### config.mk
export PLATFORM = asap7
export DESIGN_NAME = disp_scan_ctrl
export DESIGN_NICKNAME = d
export VERILOG_FILES = /design/src/rtl/disp_pkg.sv /design/src/rtl/hex7seg_decode.sv /design/src/rtl/disp_scan_ctrl.sv
export SDC_FILE = /design/constraint.sdc
export NUM_CORES = 1
export LEC_CHECK = 0
export ABC_AREA = 1
export BUFFER_PORTS_ARGS = -buffer_cell BUFx2_ASAP7_75t_R
export CORE_MARGIN = 2
export CORE_UTILIZATION = 45
export CORNER = TC
export DETAILED_ROUTE_END_ITERATION = 8
export PLACE_DENSITY = 0.65
export SLEW_MARGIN = 20
export SYNTH_ARGS = -nofsm -noshare
export SYNTH_HDL_FRONTEND = slang
export SYNTH_HIERARCHICAL = 1
export SYNTH_MINIMUM_KEEP_SIZE = 0
export SYNTH_SLANG_ARGS = --single-unit
### constraint.sdc
# times in ps, capacitances in fF
create_clock -name clk -period 395 [get_ports clk]
set_input_delay 39.5 -clock clk [delete_from_list [all_inputs] [get_ports clk]]
set_output_delay 39.5 -clock clk [all_outputs]
set_load 1 [all_outputs]
### src/rtl/disp_pkg.sv
// Shared definitions for the multiplexed 7-segment scan controller.
// Segment table is active-high in {g,f,e,d,c,b,a} order.
package disp_pkg;

    localparam int SEG_W = 8;

    // Active-high "all segments dark" pattern including dp.
    localparam logic [SEG_W-1:0] SEG_OFF = '0;

    // Hex nibble to segments, entry 0 in the low slice.
    localparam logic [15:0][6:0] HEX_SEG = {
        7'h71, 7'h79, 7'h5E, 7'h39,
        7'h7C, 7'h77, 7'h6F, 7'h7F,
        7'h07, 7'h7D, 7'h6D, 7'h66,
        7'h4F, 7'h5B, 7'h06, 7'h3F
    };

endpackage

### src/rtl/hex7seg_decode.sv
// Combinational hex nibble to 7-segment decoder.
// Output is active-high {g,f,e,d,c,b,a}.
module hex7seg_decode
    import disp_pkg::*;
(
    input  logic [3:0] nib,
    output logic [6:0] seg
);

    // Table lookup of the nibble.
    always_comb begin
        seg = HEX_SEG[nib];
    end

endmodule

### src/rtl/disp_scan_ctrl.sv
// Multiplexed display scanner with double-buffered digit data,
// anti-ghost blanking and selectable output polarity.
module disp_scan_ctrl
    import disp_pkg::*;
#(
    parameter int DIGITS     = 4,
    parameter int SCAN_DIV   = 50000,
    parameter int BLANK_CYC  = 2,
    parameter int ACTIVE_LOW = 1
) (
    input  logic                  clk,
    input  logic                  rst_n,
    input  logic [4*DIGITS-1:0]   data_in,
    input  logic [DIGITS-1:0]     dp_in,
    input  logic [DIGITS-1:0]     digit_en,
    input  logic                  load,
    output logic [SEG_W-1:0]      seg_out,
    output logic [DIGITS-1:0]     sel_out,
    output logic                  frame_done
);

    localparam int PW = (SCAN_DIV > 1) ? $clog2(SCAN_DIV) : 1;
    localparam int IW = (DIGITS > 1) ? $clog2(DIGITS) : 1;

    localparam logic [PW-1:0] PRE_LAST  = PW'(SCAN_DIV - 1);
    localparam logic [IW-1:0] IDX_LAST  = IW'(DIGITS - 1);
    localparam logic [PW-1:0] BLANK_END = PW'(BLANK_CYC);

    localparam logic [DIGITS-1:0] SEL_ONE = DIGITS'(1);
    localparam logic [SEG_W-1:0]  SEG_IDLE =
        (ACTIVE_LOW != 0) ? ~SEG_OFF : SEG_OFF;
    localparam logic [DIGITS-1:0] SEL_IDLE =
        (ACTIVE_LOW != 0) ? {DIGITS{1'b1}} : {DIGITS{1'b0}};

    logic [PW-1:0]         presc_q, presc_d;
    logic [IW-1:0]         idx_q, idx_d;
    logic                  frame_done_q, frame_done_d;
    logic                  wrap;

    logic [4*DIGITS-1:0]   pend_data_q, pend_data_d;
    logic [DIGITS-1:0]     pend_dp_q, pend_dp_d;
    logic [DIGITS-1:0]     pend_en_q, pend_en_d;
    logic                  pend_valid_q, pend_valid_d;

    logic [4*DIGITS-1:0]   act_data_q, act_data_d;
    logic [DIGITS-1:0]     act_dp_q, act_dp_d;
    logic [DIGITS-1:0]     act_en_q, act_en_d;

    logic [SEG_W-1:0]      seg_q, seg_d;
    logic [DIGITS-1:0]     sel_q, sel_d;

    logic [3:0]            cur_nib;
    logic [6:0]            cur_seg;
    logic [SEG_W-1:0]      seg_hi;
    logic [DIGITS-1:0]     sel_hi;

    assign cur_nib = act_data_q[{idx_q, 2'b00} +: 4];

    hex7seg_decode u_dec (
        .nib (cur_nib),
        .seg (cur_seg)
    );

    assign seg_hi = {act_dp_q[idx_q], cur_seg};
    assign sel_hi = SEL_ONE << idx_q;

    // Scan counters, frame wrap and the pending/active buffer swap.
    always_comb begin
        presc_d      = presc_q + PW'(1);
        idx_d        = idx_q;
        wrap         = 1'b0;
        pend_data_d  = pend_data_q;
        pend_dp_d    = pend_dp_q;
        pend_en_d    = pend_en_q;
        pend_valid_d = pend_valid_q;
        act_data_d   = act_data_q;
        act_dp_d     = act_dp_q;
        act_en_d     = act_en_q;

        if (presc_q == PRE_LAST) begin
            presc_d = '0;
            if (idx_q == IDX_LAST) begin
                idx_d = '0;
                wrap  = 1'b1;
            end else begin
                idx_d = idx_q + IW'(1);
            end
        end

        frame_done_d = wrap;

        // Swap uses the pre-edge pending copy, so a load on
        // the wrap cycle waits for the following wrap.
        if (wrap && pend_valid_q) begin
            act_data_d   = pend_data_q;
            act_dp_d     = pend_dp_q;
            act_en_d     = pend_en_q;
            pend_valid_d = 1'b0;
        end

        if (load) begin
            pend_data_d  = data_in;
            pend_dp_d    = dp_in;
            pend_en_d    = digit_en;
            pend_valid_d = 1'b1;
        end
    end

    // Output pattern for the current slot, before the output register.
    always_comb begin
        seg_d = SEG_IDLE;
        sel_d = SEL_IDLE;
        if ((presc_q >= BLANK_END) && act_en_q[idx_q]) begin
            seg_d = (ACTIVE_LOW != 0) ? ~seg_hi : seg_hi;
            sel_d = (ACTIVE_LOW != 0) ? ~sel_hi : sel_hi;
        end
    end

    // State and output registers.
    always_ff @(posedge clk or negedge rst_n) begin
        if (!rst_n) begin
            presc_q      <= '0;
            idx_q        <= '0;
            frame_done_q <= 1'b0;
            pend_data_q  <= '0;
            pend_dp_q    <= '0;
            pend_en_q    <= '0;
            pend_valid_q <= 1'b0;
            act_data_q   <= '0;
            act_dp_q     <= '0;
            act_en_q     <= '0;
            seg_q        <= SEG_IDLE;
            sel_q        <= SEL_IDLE;
        end else begin
            presc_q      <= presc_d;
            idx_q        <= idx_d;
            frame_done_q <= frame_done_d;
            pend_data_q  <= pend_data_d;
            pend_dp_q    <= pend_dp_d;
            pend_en_q    <= pend_en_d;
            pend_valid_q <= pend_valid_d;
            act_data_q   <= act_data_d;
            act_dp_q     <= act_dp_d;
            act_en_q     <= act_en_d;
            seg_q        <= seg_d;
            sel_q        <= sel_d;
        end
    end

    assign seg_out    = seg_q;
    assign sel_out    = sel_q;
    assign frame_done = frame_done_q;

endmodule

==> summary.md, run 1 <==
| Metric | Value |
|---|---|
| Yosys top cell by area | `DFFASRHQNx1` |
| CP Max Fanout | `10` |
| Clk Latency, worst-skew pair | `63 ps` |
| Multi-input logic area | `30.1 µm²` |
| Least-Margin Pin Slew | `209 ps` |
| ANT nets after route | `0` |
| Post-Route WL | `1040 µm` |
| Chip Width | `16.3 µm` |
| Clock Sinks | `80` |
| PD cells | `4530 mW/mm²` |
| Slowest CP cell | `DFFASRHQNx1` |
| Gate count after technology mapping | `452` |
| Synth top area share | `0.449` |
| Post-route minimum period | `368 ps` |
| Worst EP arrival | `411 ps` |
| Largest net degree at the start of global routing | `69` |
| Status | `finished, final reports clean` |
| CTS tree | `done` |
| Die area | `264 µm²` |
| Peak supply drop | `1.37 mV` |
| Count of final max-slew check failures | `0` |
| DPL Wire Length | `772 µm` |
| Row cnt | `44` |
| Pre-Repair DR Iteration Count | `3` |
| Synth Flop Type | `DFFASRHQNx1` |
| Top Ports | `40` |
| Via count of the first global-routing pass | `3646` |
| Slew headroom | `0.346` |
| Layout Skew | `3.94 ps` |
| Routed vias | `3934` |
| Initial Util | `0.468` |
| Mapped Area | `67.6 µm²` |
| Core Util, Final | `0.538` |
| TNS Setup | `0 ps` |
| Crit path top cell by count | `OAI21x1` |
| P_leak | `56.2 nW` |
| Ys Warns | `33` |
| Worst-path clk slew | `23 ps` |
| Post-CTS Resized | `0` |
| Avg Inst Size Synth | `0.149 µm²` |
| Max stage delay on crit path | `100 ps` |
| Total GRT Usage | `0.0510` |
| Ratio of cells with drive above 1 in the final layout | `0.229` |
| Max cap viols | `0` |
| Fmax | `2720 MHz` |
| Drt initial violations | `197` |
| Ant diodes | `0` |
| Core area | `144 µm²` |
| Synth top area cells | `DFFASRHQNx1 (45%), OAI21x1 (6.2%), NAND3x1 (6.2%), NOR2x1 (6.1%), INVx1 (5.3%)` |
| Port Buffers | `39` |
| Setup violators final | `0` |
| WP buf/inv | `2` |
| Remaining DRCs | `0` |
| DR WL/cell | `1.52 µm` |
| Die height | `16.3 µm` |
| FF+latch count, synth | `80` |
| Post-synthesis sequential area ratio | `0.449` |
| RSZ-0062 raised after global routing | `no` |
| WS Path Type | `flip-flop to flip-flop` |
| First-pass GRT wire length | `1780 µm` |
| CP cell instances | `INVx1, NOR2x1, AO22x1, OR2x2, INVx8, AOI21x1, OAI21x1, OAI21x1, NAND3x2` |
| Clk root buf | `BUFx4` |
| Fin. Hold Viols | `0` |
| Final worst-path cycle share | `0.932` |
| Reg area | `30.3 µm²` |
| FFs w/ async S/R, synth | `1.00` |
| Fill count | `767` |
| Grt total ovfl | `0` |
| Delay-heaviest family, CP | `flip-flops` |
| WP data required | `438 ps` |
| Vias per cell | `5.76` |
| H-tree depth | `3` |
| Netlist cell types | `35` |
| CTS Buf Count | `9` |
| Hold/Removal Path Class | `primary input to async pin` |
| P&R area growth vs syn | `14.8%` |
| Kind of start point of the critical path | `flip-flop` |
| Routability Congestion | `0.551` |
| Layout Nets | `618` |
| Clock Path Buffers | `2` |
| CP endpoint kind | `flip-flop` |
## worst paths after layout
path / start / to / slack [ps] / depth (start not counted)
max: idx_q[0]$_DFFE_PN0P_ / seg_out[5]$_DFF_PN1_ / 27 / 9
min in group clk: dp_in[2] / pend_dp_q[2]$_DFFE_PN0P_ / 10 / 3
min reg2reg: presc_q[0]$_DFF_PN0_ / presc_q[0]$_DFF_PN0_ / 58 / 0
max in group asynchronous: rst_n / presc_q[6]$_DFF_PN0_ / 296 / 3
max reg2reg: idx_q[0]$_DFFE_PN0P_ / seg_out[5]$_DFF_PN1_ / 27 / 9
min: rst_n / seg_out[3]$_DFF_PN1_ / 8 / 2
## where the power goes
group | switching (W) | internal, W
registers | 0.00000480 | 0.000168
clock network | 0.0000757 | 0.0000677
logic | 0.0000213 | 0.0000141
total | 0.000102 | 0.000250
## layout by cell type (no fill, tap or decap), types with 12 or more instances in the layout
cell          n
INVx1        82
DFFASRHQNx1  80
TIEHIx1      80
BUFx2        68
NOR2x1       47
NAND2x1      40
OAI21x1      36
AO21x1       34
NAND3x1      26
AOI21x1      12
## metrics by stage
step	area, µm²	hold slack [ps]	worst slack (ps)	cells	power (W)
floorplan	71.0	12.8	83.5	531	0.000199
global placement	74.2	56.2	42.5	643	0.000209
detailed placement	74.2	56.1	35.0	643	0.000209
CTS	77.6	6.46	31.0	683	0.000356
global route	77.6	5.34	11.8	683	0.000366
finish	77.6	8.18	26.9	683	0.000352
## flip-flops by register name, indices dropped and copies added (netlist names)
name,flops
act_data_q,16
pend_valid_q,1
act_en_q,4
idx_q,2
frame_done,1
seg_out,8
presc_q,16
sel_out,4
pend_dp_q,4
pend_data_q,16
pend_en_q,4
act_dp_q,4
## area by class of cell
type | count | area share
Sequential cell | 80 | 0.391
Tap cell | 88 | 0.0331
Clock buffer | 15 | 0.0201
Multi-Input combinational cell | 260 | 0.387
Inverter | 89 | 0.0532
Timing Repair Buffer | 71 | 0.0703
Tie cell | 80 | 0.0451
## worst register-to-register path: stages, from the launching register on
cell and delay, ps:
DFFASRHQNx1 100, INVx1 32, NOR2x1 34, AO22x1 39
OR2x2 46, INVx8 17, AOI21x1 19, OAI21x1 22
OAI21x1 19, NAND3x2 19
## Yosys cell counts, types with 2 or more instances
library cell,instances
NOR2x1,47
NAND3x2,11
AND4x1,3
AO21x1,34
AOI21x1,12
BUFx12f,4
INVx2,4
OA21x2,2
DFFASRHQNx1,80
INVx1,82
XOR2x2,7
OR4x1,2
AND2x2,9
BUFx2,9
NOR2x2,4
AO22x1,8
NAND2x2,3
OAI21x1,36
AND2x4,2
OR2x2,3
NAND3x1,26
NAND2x1,40
AND3x1,8
BUFx3,2
BUFx6f,4
## logic make-up after synthesis
family	after synthesis	synth area share
buffers and inverters	111	0.106
xor gates and xnor gates	7	0.0166
AOI/OAI and AO/OA	93	0.148
DFF	80	0.449
other	1	0.000647
and+or+nand+nor	160	0.281
## per-layer routing
layer | track usage | routed length, µm
M7 | 0 | 0
M6 | 0 | 0
M5 | 0.0176 | 25
M4 | 0.0190 | 87
M3 | 0.0899 | 484
M2 | 0.124 | 439
## timing repair
action | in CTS | in global routing
hold buffers | 25 | 0
setup buffers | 0 | 0
endpoints found under the hold margin | 36 | 0
Note: power is estimated with default switching activity, not from simulation.
==> inputs of run 2 (changes only) <==
- CORE_MARGIN: 2 -> unset
- CORE_UTILIZATION: 45 -> 36
- PLACE_DENSITY: 0.65 -> 0.54
- REMOVE_ABC_BUFFERS: unset -> 1
==> summary.md, run 2 (same netlist as run 1, synthesis figures left out) <==
| Metric | Value |
|---|---|
| Switching share of power | `0.302` |
| CP endpoint kind | `flip-flop` |
| Initial Util | `0.366` |
| Placed instance area | `74.6 µm²` |
| Post-route minimum period | `349 ps` |
| ANT nets after route | `0` |
| CTS tree | `done` |
| Routability Congestion | `0.525` |
| Worst-path clk slew | `24 ps` |
| Clk root buf | `BUFx4` |
| Grt total ovfl | `0` |
| P&R area growth vs syn | `15.1%` |
| Drt initial violations | `103` |
| H-tree depth | `3` |
| Kind of start point of the critical path | `flip-flop` |
| First-pass GRT wire length | `1790 µm` |
| Pre-CTS WS | `49.7 ps` |
| Routed vias | `3924` |
| Row cnt | `50` |
| Worst setup margin | `45.5 ps` |
| Ant diodes | `0` |
| DPL Wire Length | `744 µm` |
| Remaining DRCs | `0` |
| Layout Nets | `619` |
| PD cells | `4380 mW/mm²` |
| Post-Route WL | `1030 µm` |
| RSZ-0062 raised after global routing | `no` |
| WP data required | `437 ps` |
| Via count of the first global-routing pass | `3842` |
| Internal | `0.000238 W` |
| Clock power share | `0.388` |
| Fmax | `2860 MHz` |
| Flop pwr share | `0.508` |
| Most frequent cells in the layout | `INVx1 (82), DFFASRHQNx1 (80), TIEHIx1 (80)` |
| Pre-Repair DR Iteration Count | `3` |
| Logic pwr share | `0.104` |
| Clock Path Buffers | `2` |
| Peak supply drop | `1.43 mV` |
| Finished Cell Area | `77.8 µm²` |
| Worst EP arrival | `392 ps` |
| Port Buffers | `39` |
| Max cap viols | `0` |
| Fin. Hold Viols | `0` |
| CTS Buf Count | `9` |
| DR WL/cell | `1.48 µm` |
| P_leak | `55.9 nW` |
| Status | `finished, final reports clean` |
| Final worst-path cycle share | `0.885` |
| Count of final max-slew check failures | `0` |
| Total GRT Usage | `0.0558` |
| Layout Skew | `4.36 ps` |
| Sw power | `0.000103 W` |
| Chip Width | `15.7 µm` |
| Least-Margin Pin Slew | `151 ps` |
| Top Ports | `40` |
| Largest net degree at the start of global routing | `56` |
| Hold/Removal Path Class | `primary input to flip-flop` |
| Largest regs | `act_data_q x16, pend_data_q x16, presc_q x16` |
| WS Path Type | `flip-flop to flip-flop` |
| Clock Sinks | `80` |
| Clk Latency, worst-skew pair | `64 ps` |
| Ratio of cells with drive above 1 in the final layout | `0.227` |
| Vias per cell | `5.65` |
| Die area | `246 µm²` |
| Setup violators final | `0` |
| CP Max Fanout | `10` |
| Core area | `184 µm²` |
| Die height | `15.7 µm` |
| Slew headroom | `0.529` |
| Most common cell after layout, fill and taps aside | `INVx1` |
| Post-CTS setup repair buffer count | `0` |
[run 2: cell count changes in the layout (fill, tap and decap cells not counted)]
cell	delta
BUFx2	-2
BUFx3	+1
BUFx8	-1
INVx3	+1
[run 2: timing repair]
item,CTS,global route
resized for setup,0,0
endpoints found under the hold margin,37,0
hold buffers,25,0
[run 2: area by class of cell]
class / instances / area, µm²
flip-flops and latches: 80 / 30.3
clock buffers: 12 / 1.24
multi-input cells: 260 / 30.1
clock inverters: 1 / 0.0729
inverters: 89 / 4.13
fillers: 931 / 107
repair buffers: 72 / 5.54
well taps: 100 / 2.92
tie cells: 80 / 3.50
[run 2: metrics by stage]
stage          total power, W   util  std cells  TNS (ps)  hold slack (ps)
2_1_floorplan        0.000196      -        509      -773             12.8
3_3_place_gp         0.000209  0.405        656         0             55.8
3_5_place_dp         0.000210  0.405        656         0             56.8
4_1_cts              0.000345  0.422        694         0             5.85
5_1_grt              0.000355  0.422        694         0             3.01
6_report             0.000341  0.422        694         0             8.32
[run 2: worst max-delay path, stage by stage (launching register included)]
cell         delay (ps)
DFFASRHQNx1          90
INVx1                27
NOR2x1               30
AO22x1               38
OR2x2                46
INVx8                16
AOI21x1              18
OAI21x1              21
OAI21x1              19
NAND3x2              19
[run 2: final timing paths]
path	from	to	slack, ps	cells after the start
setup / recovery	idx_q[1]$_DFFE_PN0P_	seg_out[5]$_DFF_PN1_	46	9
hold / removal	data_in[3]	pend_data_q[3]$_DFFE_PN0P_	8	3
setup reg to reg	idx_q[1]$_DFFE_PN0P_	seg_out[5]$_DFF_PN1_	46	9
hold reg to reg	presc_q[0]$_DFF_PN0_	presc_q[0]$_DFF_PN0_	59	0
max in group asynchronous	rst_n	presc_q[11]$_DFF_PN0_	274	3
min in group asynchronous	rst_n	presc_q[2]$_DFF_PN0_	13	2
[run 2: power by group through the flow]
stage          logic (W)  clock network [W]  registers [W]
2_1_floorplan  0.0000180                  0       0.000178
3_3_place_gp   0.0000314                  0       0.000178
3_5_place_dp   0.0000315                  0       0.000178
4_1_cts        0.0000357           0.000136       0.000173
5_1_grt        0.0000383           0.000143       0.000173
6_report       0.0000355           0.000132       0.000173
[run 2: metal layers]
layer / vias to the layer above / track usage / routed length [µm]
M4: 27 / 0.0172 / 52
M5: 0 / 0.0228 / 34
M1: 1593 / - / -
M6: 0 / 0 / 0
M3: 91 / 0.105 / 492
M7: - / 0 / 0
M2: 2213 / 0.129 / 449
